## config.mk

```make
export PLATFORM = asap7
export DESIGN_NAME = rv32i_lsu
export DESIGN_NICKNAME = d
export VERILOG_FILES = /design/src/rtl/rv32i_pkg.sv /design/src/rtl/rv32i_lsu.sv
export SDC_FILE = /design/constraint.sdc
export NUM_CORES = 1
export LEC_CHECK = 0
export ABC_AREA = 1
export BUFFER_PORTS_ARGS = -buffer_cell BUFx2_ASAP7_75t_R
export CAP_MARGIN = 20
export CORE_MARGIN = 1
export CORE_UTILIZATION = 55
export CORNER = BC
export DETAILED_ROUTE_END_ITERATION = 8
export HOLD_SLACK_MARGIN = 15.0
export PLACE_DENSITY_LB_ADDON = 0.15
export SLEW_MARGIN = 40
export SYNTH_ARGS = -nofsm -noshare
export SYNTH_HDL_FRONTEND = slang
export SYNTH_SLANG_ARGS = --single-unit
```

## constraint.sdc

```tcl
# times in ps, capacitances in fF
create_clock -name clk -period 250 [get_ports clk]
set_input_delay 12.5 -clock clk [delete_from_list [all_inputs] [get_ports clk]]
set_output_delay 12.5 -clock clk [all_outputs]
set_load 3 [all_outputs]
```

## src/rtl/rv32i_pkg.sv

```systemverilog
// Shared RV32I decode types: the mnemonic enum produced by the decoder and
// consumed by the execute-stage units (including rv32i_lsu).
package rv32i_pkg;

  typedef enum logic [5:0] {
    LUI, AUIPC, JAL, JALR,
    BEQ, BNE, BLT, BGE, BLTU, BGEU,
    LB, LH, LW, LBU, LHU,
    SB, SH, SW,
    ADDI, SLTI, SLTIU, XORI, ORI, ANDI, SLLI, SRLI, SRAI,
    ADD, SUB, SLL, SLT, SLTU, XOR, SRL, SRA, OR, AND,
    FENCE, ECALL, EBREAK
  } RV32I_INSTRUCTION_MNEMONIC_t;

endpackage

```

## src/rtl/rv32i_lsu.sv

```systemverilog
// RV32I load/store unit: IDLE/REQ/RESP handshake to a word bus with timeout.
// Optional alignment trap: define RV32I_LSU_MISALIGN_TRAP_EN.
module rv32i_lsu
  import rv32i_pkg::*;
#(
  parameter int unsigned TIMEOUT_CYCLES = 16
) (
  input  logic                        clk,
  input  logic                        rst_n,
  input  logic                        req_valid,
  input  RV32I_INSTRUCTION_MNEMONIC_t mnemonic,
  input  logic [31:0]                 addr,
  input  logic [31:0]                 wdata,
  output logic                        req_ready,
  output logic                        stall,
  output logic                        rsp_valid,
  output logic [31:0]                 rd_data,
  output logic                        bus_err,
`ifdef RV32I_LSU_MISALIGN_TRAP_EN
  output logic                        misaligned,
`endif
  output logic                        mem_req,
  output logic                        mem_we,
  output logic [31:0]                 mem_addr,
  output logic [3:0]                  mem_be,
  output logic [31:0]                 mem_wdata,
  input  logic                        mem_ack,
  input  logic [31:0]                 mem_rdata
);

  localparam int unsigned CW = (TIMEOUT_CYCLES > 1) ? $clog2(TIMEOUT_CYCLES) : 1;
  localparam logic [CW-1:0] CNT_LAST = CW'(TIMEOUT_CYCLES - 1);

  localparam logic [1:0] IDLE = 2'd0;
  localparam logic [1:0] REQ  = 2'd1;
  localparam logic [1:0] RESP = 2'd2;

  logic [1:0]                  state;
  RV32I_INSTRUCTION_MNEMONIC_t mn_q;
  logic [31:0]                 addr_q;
  logic [31:0]                 wdata_q;
  logic [31:0]                 rd_q;
  logic [CW-1:0]               cnt;
  logic                        err_q;
  logic                        accept;
  logic                        in_req;
`ifdef RV32I_LSU_MISALIGN_TRAP_EN
  logic                        mis_q;
`endif

  function automatic logic is_mem(input RV32I_INSTRUCTION_MNEMONIC_t m);
    return m inside {LB, LH, LW, LBU, LHU, SB, SH, SW};
  endfunction

  function automatic logic is_store(input RV32I_INSTRUCTION_MNEMONIC_t m);
    return m inside {SB, SH, SW};
  endfunction

`ifdef RV32I_LSU_MISALIGN_TRAP_EN
  function automatic logic is_misaligned(input RV32I_INSTRUCTION_MNEMONIC_t m,
                                         input logic [1:0] a);
    case (m)
      LH, LHU, SH: return a[0];
      LW, SW:      return |a;
      default:     return 1'b0;
    endcase
  endfunction
`endif

  // Halfword lane uses addr[1] only and words ignore addr[1:0], so an
  // unaligned access without the trap silently rounds down.
  function automatic logic [31:0] load_extend(input RV32I_INSTRUCTION_MNEMONIC_t m,
                                              input logic [1:0] a,
                                              input logic [31:0] w);
    logic [7:0]  b;
    logic [15:0] h;
    case (a)
      2'd0:    b = w[7:0];
      2'd1:    b = w[15:8];
      2'd2:    b = w[23:16];
      default: b = w[31:24];
    endcase
    h = a[1] ? w[31:16] : w[15:0];
    case (m)
      LB:      return {{24{b[7]}}, b};
      LBU:     return {24'h0, b};
      LH:      return {{16{h[15]}}, h};
      LHU:     return {16'h0, h};
      LW:      return w;
      default: return '0;
    endcase
  endfunction

  assign accept = (state == IDLE) && req_valid && is_mem(mnemonic);
  assign in_req = (state == REQ);

  always_ff @(posedge clk or negedge rst_n) begin
    if (!rst_n) begin
      state   <= IDLE;
      mn_q    <= RV32I_INSTRUCTION_MNEMONIC_t'('0);
      addr_q  <= '0;
      wdata_q <= '0;
      rd_q    <= '0;
      cnt     <= '0;
      err_q   <= 1'b0;
`ifdef RV32I_LSU_MISALIGN_TRAP_EN
      mis_q   <= 1'b0;
`endif
    end else begin
      case (state)
        IDLE: begin
          if (accept) begin
            mn_q    <= mnemonic;
            addr_q  <= addr;
            wdata_q <= wdata;
            rd_q    <= '0;
            cnt     <= '0;
            err_q   <= 1'b0;
            state   <= REQ;
`ifdef RV32I_LSU_MISALIGN_TRAP_EN
            mis_q   <= is_misaligned(mnemonic, addr[1:0]);
            if (is_misaligned(mnemonic, addr[1:0])) state <= RESP;
`endif
          end
        end
        REQ: begin
          // Ack is checked first so it wins over a simultaneous expiry.
          if (mem_ack) begin
            rd_q  <= is_store(mn_q) ? '0 : load_extend(mn_q, addr_q[1:0], mem_rdata);
            state <= RESP;
          end else if (cnt == CNT_LAST) begin
            err_q <= 1'b1;
            rd_q  <= '0;
            state <= RESP;
          end else begin
            cnt <= cnt + 1'b1;
          end
        end
        RESP:    state <= IDLE;
        default: state <= IDLE;
      endcase
    end
  end

  always_comb begin
    req_ready = (state == IDLE);
    stall     = rst_n && (accept || in_req);
    rsp_valid = (state == RESP);
    rd_data   = rsp_valid ? rd_q : '0;
    bus_err   = rsp_valid && err_q;
`ifdef RV32I_LSU_MISALIGN_TRAP_EN
    misaligned = rsp_valid && mis_q;
`endif
    mem_req   = in_req;
    mem_we    = in_req && is_store(mn_q);
    mem_addr  = in_req ? {addr_q[31:2], 2'b00} : '0;
    mem_be    = '0;
    mem_wdata = '0;
    if (in_req) begin
      case (mn_q)
        SB: begin
          mem_be    = 4'b0001 << addr_q[1:0];
          mem_wdata = {4{wdata_q[7:0]}};
        end
        SH: begin
          mem_be    = addr_q[1] ? 4'b1100 : 4'b0011;
          mem_wdata = {2{wdata_q[15:0]}};
        end
        SW: begin
          mem_be    = 4'b1111;
          mem_wdata = wdata_q;
        end
        default: mem_be = 4'b1111;
      endcase
    end
  end

endmodule

```

==> flow_summary.json, run 1 <==
{
  "cts_max_level": 3,
  "synth-xor-area-share_pct": 0.150,
  "numCtsBuffers": 9,
  "syn2layout_area_growth_pct": 50.3,
  "start_util_pct": 55.9,
  "combinationalPowerShare_pct": 49.4,
  "final-seq-area_um2": 41.3,
  "postSynth.asyncResetShare_pct": 100,
  "ys_ff_latch": 109,
  "synth.distinct_cells": 30,
  "cp.arrival_ps": 250,
  "failed_checks": "setup timing",
  "r2r_cells": 9,
  "cap_violations": 0,
  "fmax_mhz": 3810,
  "clkTransAtPathRegs_ps": 30,
  "p_int_mw": 1.40,
  "final_max_slew_viol_count": 0,
  "synth_comb_area_leader": "simple AND/OR/NAND/NOR gates",
  "synth-compound-area-share_pct": 22.4,
  "ir_drop_uv": 5400,
  "root_buffer": "BUFx4",
  "final.setup_skew_ps": 6.58,
  "io_pins": 212,
  "r2r-start": "addr_q[1]",
  "rsz0062_at_grt": "yes",
  "clock-sinks": 109,
  "gp_congestion": 0.588,
  "hpwl_mm": 1.86,
  "grt_pass1_wl_mm": 4.51,
  "crit_required_ps": 238,
  "setup_viol": 30,
  "avgViaCountPerCell": 6.39,
  "insertion_delay_ps": 54,
  "fp.dieH_um": 16.0,
  "post-route-drc-count": 0,
  "grt_pass1_vias": 9312,
  "final_antenna_net_count": 0,
  "vias": 10500,
  "relSlewSlack_pct": 42.2,
  "finalCriticalPeriod_ps": 262,
  "core_area_um2": 192,
  "hp-class": "primary input to flip-flop",
  "power_switching_mw": 1.00,
  "path_max_fanout": 8,
  "ys_seq_area_share_pct": 38.5,
  "final_cells": 1639,
  "tightest_slew_ps": 185,
  "syn_inst": 821,
  "p_leak_nw": 90.9,
  "setup_ws_ps": -12.2,
  "multi_input_area_um2": 56.6,
  "io_buffers": 209,
  "seq_power_share_pct": 34.7,
  "avgSynthCellArea_um2": 0.131,
  "fin_setup_tns_ps": -201,
  "grt_overflow": 0,
  "period_share_pct": 105,
  "tritoncts": "done",
  "powerDensity_nw_per_um2": 14900,
  "wl_per_cell_um": 1.93,
  "synth_ff_type": "DFFASRHQNx1",
  "synthSimpleGateAreaFrac_pct": 29.4,
  "dp.cells": 1214,
  "critPathKind": "flip-flop to output pin",
  "r2r_end": "rd_q[6]",
  "startpoint_type": "flip-flop",
  "rows": 51,
  "holdPathEnd": "state[0]",
  "hold_viol": 0,
  "synthAdderAreaFrac_pct": 0,
  "diodes": 0,
  "post-route-util_pct": 84.0,
  "crit_path_end_kind": "output pin",
  "outcome": "finished, violations left",
  "synth_area_um2": 107,
  "grt_use_total_pct": 13.4,
  "grt_max_degree": 79,
  "die_area_um2": 255,
  "r2r_setup_slack_ps": 0.4,
  "fill_cells": 823,
  "die_w_um": 16.0,
  "ys_warn_count": 1,
  "hold_path_depth": 6,
  "dr.pass1.iters": 4,
  "wirelength_mm": 3.16,
  "swShare_pct": 41.8,
  "hp-start": "mem_ack",
  "cts_buffer_depth": 2,
  "drt_iter0_drc": 253,
  "drive_above_1_share_pct": 49.4,
  "nets": 1638,
  "power_frac_clock_pct": 15.9
}
==> synth_stat cells (6+ instances only) <==
master,instances,share of area [%]
OAI21x1,117,13
INVx1,95,3.9
BUFx3,9,0.73
BUFx6f,8,1.1
INVx2,6,0.33
AOI21x1,15,1.6
NOR2x1,121,9.9
AND3x1,61,5.0
DFFASRHQNx1,109,39
NAND2x1,67,5.5
AND2x2,33,2.7
AO22x1,9,1.1
NOR2x2,19,2.6
BUFx2,31,2.1
AO21x1,78,6.4
NAND2x2,9,1.2
==> sequential cells by signal, summed over array words and instances, names as in the netlist <==
register / cells
mn_q: 6
err_q: 1
rd_q: 32
state: 2
cnt: 4
wdata_q: 32
addr_q: 32
==> logic make-up (layout without fill, tap and decap cells) <==
kind of cell,after synthesis,count (layout)
and+or+nand+nor,326,326
AOI/OAI and AO/OA,225,226
buffers and inverters,158,764
DFF,109,109
other,2,111
xor gates and xnor gates,1,1
==> stage by stage <==
step	area (µm²)	total power, mW	hold WS [ps]	worst slack [ps]
after floorplan	112	1.57	-4.40	40.6
after global placement	128	1.69	27.2	30.9
after detailed placement	128	1.69	27.4	27.4
after CTS	151	2.27	-14.6	-9.05
after global routing	161	2.47	14.1	-17.6
final	161	2.40	14.4	-12.2
==> worst max-delay path, cell delays in order, from the launching register on <==
cell	delay (ps)
DFFASRHQNx1	59
NAND2x1	20
BUFx3	18
NOR3x2	14
BUFx6f	19
AO22x2	22
NAND2x2	13
OAI21x1	12
BUFx3	18
==> cells in the final DEF (no fill, tap or decap), types with 19 or more instances in the layout <==
cell	instances
BUFx2	563
OAI21x1	117
INVx1	94
AND2x2	33
AND3x1	61
NAND2x1	58
TIEHIx1	109
NOR2x2	19
DFFASRHQNx1	109
AO21x1	78
BUFx3	70
NOR2x1	121
==> routing by layer <==
metal	routed length [µm]	vias up	GRT usage, %	share of wire, %
M3	1690	891	29.0	54
M4	394	136	3.86	12
M1	-	3931	-	-
M2	938	5521	28.3	30
M6	0	0	0	0
M5	134	0	4.00	4.2
M7	0	-	0	0
==> power groups by stage <==
stage                     clock network (mW)  logic [mW]  registers (mW)
after CTS                              0.376        1.07           0.825
after global placement                     0       0.839           0.847
final                                  0.381        1.19           0.835
after floorplan                            0       0.746           0.822
after detailed placement                   0       0.845           0.849
after global routing                   0.396        1.23           0.840
==> timing repair <==
item,CTS,global route
cloned,1,0
endpoints found under the hold margin,218,77
endpoints found under the setup margin,45,58
gates resized for setup,45,8
setup buffers,16,6
hold buffers,250,136
pin swaps,30,19
==> worst max-delay path by stage <==
stage | startpoint | endpoint | slack [ps] | cells past startpoint
final | mn_q[3] | mem_wdata[26] | -12 | 8
after floorplan | mn_q[2] | rd_q[10] | 41 | 8
after detailed placement | mn_q[2] | mem_wdata[19] | 27 | 8
after global routing | mn_q[3] | mem_wdata[26] | -18 | 8
after CTS | mn_q[3] | mem_wdata[19] | -9 | 8
after global placement | mn_q[2] | mem_wdata[21] | 31 | 8
==> layout make-up <==
cell class / count / area share [%]
repair buffers: 641 / 30.0
flip-flops and latches: 109 / 25.6
well taps: 102 / 1.84
inverters: 107 / 3.14
tie cells: 111 / 3.01
multi-input cells: 553 / 35.1
clock buffers: 10 / 0.678
clock inverters: 6 / 0.660
Note: power is estimated with default switching activity, not from simulation.
==> run 2: changes to the inputs <==
ABC_AREA = unset   (was 1)
CORE_UTILIZATION = 54   (was 55)
==> run 2 against run 1 <==
The flow still finishes with violations (setup timing). Sequential cell count unchanged. Sequential share of layout area grew 3.2 points. Total power decreased by 3.5%. First-iteration DRC count rose by 30%. Non-clock buffer count shrank 33. Via count is 5.4% lower. Final area fell by 11%. Critical path depth fell by 1. Synthesized cell count decreased by 22%. Maximum frequency increased by 2.9%. Sequential power grew 8.6%. Final cell count decreased by 13%.
==> flow_summary.json, run 2 <==
{
  "outcome": "finished, violations left",
  "failed_checks": "setup timing",
  "fmax_mhz": 3920,
  "crit_path_end_kind": "output pin",
  "final_antenna_net_count": 0,
  "ys_ff_latch": 109,
  "grt_max_degree": 53,
  "period_share_pct": 102,
  "grt_pass1_wl_mm": 4.04,
  "syn2layout_area_growth_pct": 55.0,
  "nets": 1425,
  "rsz0062_at_grt": "yes",
  "core_area_um2": 169,
  "wl_m4_um": 491,
  "clkTransAtPathRegs_ps": 27,
  "vias": 9914,
  "setup_viol": 22,
  "r2r-start": "addr_q[1]",
  "tritoncts": "done",
  "ys_seq_area_share_pct": 44.6,
  "synth_ff_type": "DFFASRHQNx1",
  "tightest_slew_ps": 178,
  "final.setup_skew_ps": 5.07,
  "post-route-drc-count": 0,
  "clock-sinks": 109,
  "wl_per_cell_um": 2.24,
  "wl_m2_um": 820,
  "hp-class": "primary input to flip-flop",
  "fp.dieH_um": 15.1,
  "synth.distinct_cells": 38,
  "startpoint_type": "flip-flop",
  "m3_wirelength_mm": 1.71,
  "cp-startpoint": "mn_q[1]",
  "die_area_um2": 228,
  "fill_cells": 611,
  "final_cells": 1420,
  "synth_area_um2": 92.6,
  "grt_pass1_vias": 8266,
  "powerDensity_nw_per_um2": 16200,
  "finalPower_mw": 2.32,
  "p_leak_nw": 76.5,
  "rows": 48,
  "hpwl_mm": 1.76,
  "grt_overflow": 0,
  "drive_above_1_share_pct": 53.7,
  "dr.pass1.iters": 6,
  "insertion_delay_ps": 53,
  "grt_use_total_pct": 13.8,
  "finalCriticalPeriod_ps": 255,
  "cap_violations": 0,
  "synthTopCellsByCount": "109 x DFFASRHQNx1, 108 x NOR2x1, 98 x AO21x1, 48 x INVx1, 37 x AND3x1",
  "cp.arrival_ps": 242,
  "layout_common_cells": "543 x BUFx2, 109 x DFFASRHQNx1, 109 x TIEHIx1, 108 x NOR2x1, 96 x AO21x1",
  "final-seq-area_um2": 41.3,
  "hold_viol": 0,
  "multi_input_area_um2": 44.1,
  "setup_ws_ps": -4.79,
  "critPathKind": "flip-flop to output pin",
  "gp_congestion": 0.615,
  "diodes": 0,
  "dp.cells": 1032,
  "final_max_slew_viol_count": 0,
  "numCtsBuffers": 9,
  "die_w_um": 15.1,
  "cts_max_level": 3,
  "ys_top_cells_by_area": "DFFASRHQNx1 45%, NOR2x1 10%, AO21x1 9.3%",
  "ir_drop_uv": 5970,
  "post-route-util_pct": 84.8,
  "synth_top_cell_by_area": "DFFASRHQNx1",
  "syn_inst": 643,
  "whs_ps": 16.7,
  "synth.most_common_cell": "DFFASRHQNx1",
  "io_buffers": 209,
  "ys_warn_count": 1,
  "synth.top_cell.area_share_pct": 44.6,
  "avgViaCountPerCell": 6.98,
  "root_buffer": "BUFx4",
  "path_max_fanout": 5,
  "wirelength_mm": 3.18,
  "avgSynthCellArea_um2": 0.144,
  "hp-start": "req_valid",
  "drt_iter0_drc": 328,
  "postSynth.asyncResetShare_pct": 100,
  "top_regs": "addr_q (32), rd_q (32), wdata_q (32)",
  "relSlewSlack_pct": 44.4,
  "io_pins": 212,
  "final_common_cell": "BUFx2",
  "crit_required_ps": 238,
  "start_util_pct": 54.7,
  "cts_buffer_depth": 2
}
run 2: cell count changes after synthesis, moves of 20 or more:
cell,delta
OAI21x1,-100
INVx1,-47
NAND2x1,-46
AND3x1,-24
AO22x2,+22
AO21x1,+20
OAI22x1,+20
run 2: cell families after synthesis:
kind of cell              synth area share, %
DFF                                      44.6
xor gates and xnor gates                0.520
and+or+nand+nor                          20.9
buffers and inverters                    7.78
AOI/OAI and AO/OA                        26.1
other                                  0.0945
run 2: what timing repair did:
item,CTS,global route
hold buffers,212,159
pin swaps,12,6
endpoints found under the setup margin,37,61
endpoints found under the hold margin,197,97
setup buffers,2,0
resized for setup,30,23
run 2: final timing paths:
check | cells past startpoint | slack, ps | to
setup / recovery | 7 | -5 | mem_wdata[14]
hold / removal | 4 | 17 | cnt[1]
setup reg to reg | 7 | 17 | rd_q[8]
hold reg to reg | 1 | 41 | rd_q[1]
max in group asynchronous | 5 | 173 | wdata_q[13]
min in group asynchronous | 5 | 20 | rd_q[28]
run 2: cell type report:
| class | count | share of cell area, % |
|---|---|---|
| clock buffers | 11 | 0.965 |
| clock inverters | 5 | 0.467 |
| inverters | 50 | 1.55 |
| multi-input cells | 430 | 30.7 |
| flip-flops and latches | 109 | 28.8 |
| well taps | 96 | 1.95 |
| tie cells | 111 | 3.38 |
| repair buffers | 608 | 32.2 |
run 2: metrics by stage:
| step | TNS (ps) | setup WS (ps) | cell area [µm²] |
|---|---|---|---|
| after floorplan | 0 | 44.1 | 97.4 |
| after global placement | 0 | 34.5 | 113 |
| after detailed placement | 0 | 32.7 | 113 |
| after CTS | -112 | -7.03 | 132 |
| after global routing | -222 | -12.9 | 144 |
| final | -46.3 | -4.79 | 144 |
run 2: per-layer routing:
layer	up-vias	part of all wire (%)	GRT usage, %
M6	0	0	0
M1	3458	-	-
M3	1152	54	30.2
M7	-	0	0
M5	0	4.8	4.96
M2	5125	26	28.2
M4	179	15	3.92
run 2: power by group:
group	switching [mW]	internal (mW)
logic	0.451	0.570
clock network	0.237	0.156
registers	0.184	0.723
total	0.871	1.45
run 2: worst max-delay path: stages, from the launching register on:
cell         delay (ps)
DFFASRHQNx1          51
OR3x1                26
OR4x2                38
BUFx6f               20
OAI22x1              12
NAND2x1              15
OAI21x1              10
BUFx3                17
==> run 3: changes to the inputs <==
ABC_AREA = 1   (was unset)
CORE_UTILIZATION = 55   (was 54)
GPL_TIMING_DRIVEN = 0   (was unset)
==> run 3 against run 2 <==
The flow still finishes with violations (setup timing). Final area increased by 16%. Die area is 12% higher. Utilization up 2.1 points. Sequential cell count stayed put. Non-clock buffer count grew 76. Count of clock-buffer cells in the layout shrank 2. Combinational power rose by 25%.
==> flow_summary.json, run 3 (synthesized netlist as in run 1, its figures left out) <==
{
  "outcome": "finished, violations left",
  "failed_checks": "setup timing",
  "final.setup_skew_ps": 4.93,
  "start_util_pct": 55.9,
  "wl_per_cell_um": 2.11,
  "rows": 51,
  "grt_overflow": 0,
  "cp-startpoint": "mn_q[0]",
  "period_share_pct": 105,
  "fmax_mhz": 3810,
  "final_antenna_net_count": 0,
  "numCtsBuffers": 9,
  "fp.dieH_um": 16.0,
  "grt_pass1_wl_mm": 4.87,
  "path_cells": "BUFx6f > NOR2x2 > NAND2x2 > NOR2x2 > BUFx6f > AO22x1 > NAND2x1 > OAI21x1 > BUFx3",
  "startpoint_type": "flip-flop",
  "fin_setup_tns_ps": -164,
  "grt_max_degree": 50,
  "r2r_setup_slack_ps": 12,
  "crit_required_ps": 238,
  "critPathKind": "flip-flop to output pin",
  "vias": 11100,
  "diodes": 0,
  "drive_above_1_share_pct": 50.6,
  "grt_pass1_vias": 9735,
  "hold_path_depth": 7,
  "crit_path_end_kind": "output pin",
  "tightest_slew_ps": 72.0,
  "ir_drop_uv": 5290,
  "r2r_end": "rd_q[28]",
  "nets": 1681,
  "layout_common_cells": "586 x BUFx2, 121 x NOR2x1, 117 x OAI21x1, 109 x DFFASRHQNx1, 109 x TIEHIx1",
  "hp-class": "primary input to flip-flop",
  "setup_viol": 28,
  "dp.cells": 1243,
  "r2r-start": "mn_q[2]",
  "wirelength_mm": 3.55,
  "die_area_um2": 255,
  "p_leak_nw": 98.8,
  "whs_ps": 16.3,
  "hold_viol": 0,
  "final_cells": 1681,
  "hpwl_mm": 1.98,
  "top_regs": "addr_q (32), rd_q (32), wdata_q (32)",
  "final_common_cell": "BUFx2",
  "post-route-drc-count": 0,
  "syn2layout_area_growth_pct": 55.3,
  "post-route-util_pct": 86.8,
  "clkTransAtPathRegs_ps": 26,
  "fin_area_um2": 167,
  "relSlewSlack_pct": 77.5,
  "cp.arrival_ps": 250,
  "dpl_worst_slack_ps": 19.0,
  "avgViaCountPerCell": 6.62,
  "gp_congestion": 0.616,
  "setup_ws_ps": -12.2,
  "dr.pass1.iters": 4,
  "slowest_delay_ps": 47,
  "drt_iter0_drc": 260,
  "clock-sinks": 109,
  "holdPathEnd": "rd_q[1]",
  "tritoncts": "done",
  "cts_max_level": 3,
  "r2r_cells": 10,
  "core_area_um2": 192,
  "rsz0062_at_grt": "yes",
  "place_area_um2": 131,
  "cap_violations": 0,
  "grt_use_total_pct": 14.7,
  "cts_buffer_depth": 2,
  "finalCriticalPeriod_ps": 262,
  "slowest_stage": "DFFASRHQNx1",
  "io_pins": 212,
  "finalPower_mw": 2.45,
  "die_w_um": 16.0,
  "hp-start": "mem_rdata[1]",
  "insertion_delay_ps": 52,
  "powerDensity_nw_per_um2": 14700,
  "final_max_slew_viol_count": 0,
  "root_buffer": "BUFx4",
  "io_buffers": 209,
  "path_max_fanout": 7
}
==> run 3: worst max-delay path by stage <==
stage	cells after the start	to	slack, ps
2_1_floorplan	8	rd_q[10]	41
3_3_place_gp	3	stall	3
3_5_place_dp	9	mem_wdata[23]	19
4_1_cts	10	mem_wdata[18]	-2
5_1_grt	9	mem_wdata[14]	-20
6_report	9	mem_wdata[11]	-12
==> run 3: per-layer routing <==
layer	GRT usage [%]	routed length, µm	part of all wire, %	up-vias
M1	-	-	-	4016
M2	29.4	984	28	5824
M3	32.6	1880	53	1073
M4	4.07	477	13	211
M5	5.38	205	5.8	0
M6	0	0	0	0
M7	0	0	0	-
==> run 3: area by class of cell <==
type	instances	area [µm²]
Fill cell	707	25.3
Multi-Input combinational cell	553	56.7
Inverter	107	5.19
Clock buffer	9	0.919
Timing Repair Buffer	634	48.3
Tie cell	111	4.86
Clock inverter	6	1.06
Sequential cell	109	41.3
Buffer	50	5.21
Tap cell	102	2.97
==> run 3: worst max-delay path, delay by kind of cell, from the launching register on <==
family	cells	cell delay (ps)
buffers and inverters	3	53
AND/OR/NAND/NOR	4	54
flip-flops	1	47
AO/OA/AOI/OAI	2	36
==> run 3: what timing repair did <==
item,CTS,global route
cloned,2,1
hold endpoints to repair,169,98
pin swaps,6,17
endpoints found under the setup margin,64,65
setup buffers,27,12
hold buffers,259,125
gates resized for setup,31,45
==> run 3: report_power, final <==
| part | switching [mW] | internal, mW |
|---|---|---|
| clock network | 0.254 | 0.111 |
| registers | 0.115 | 0.704 |
| logic | 0.669 | 0.599 |
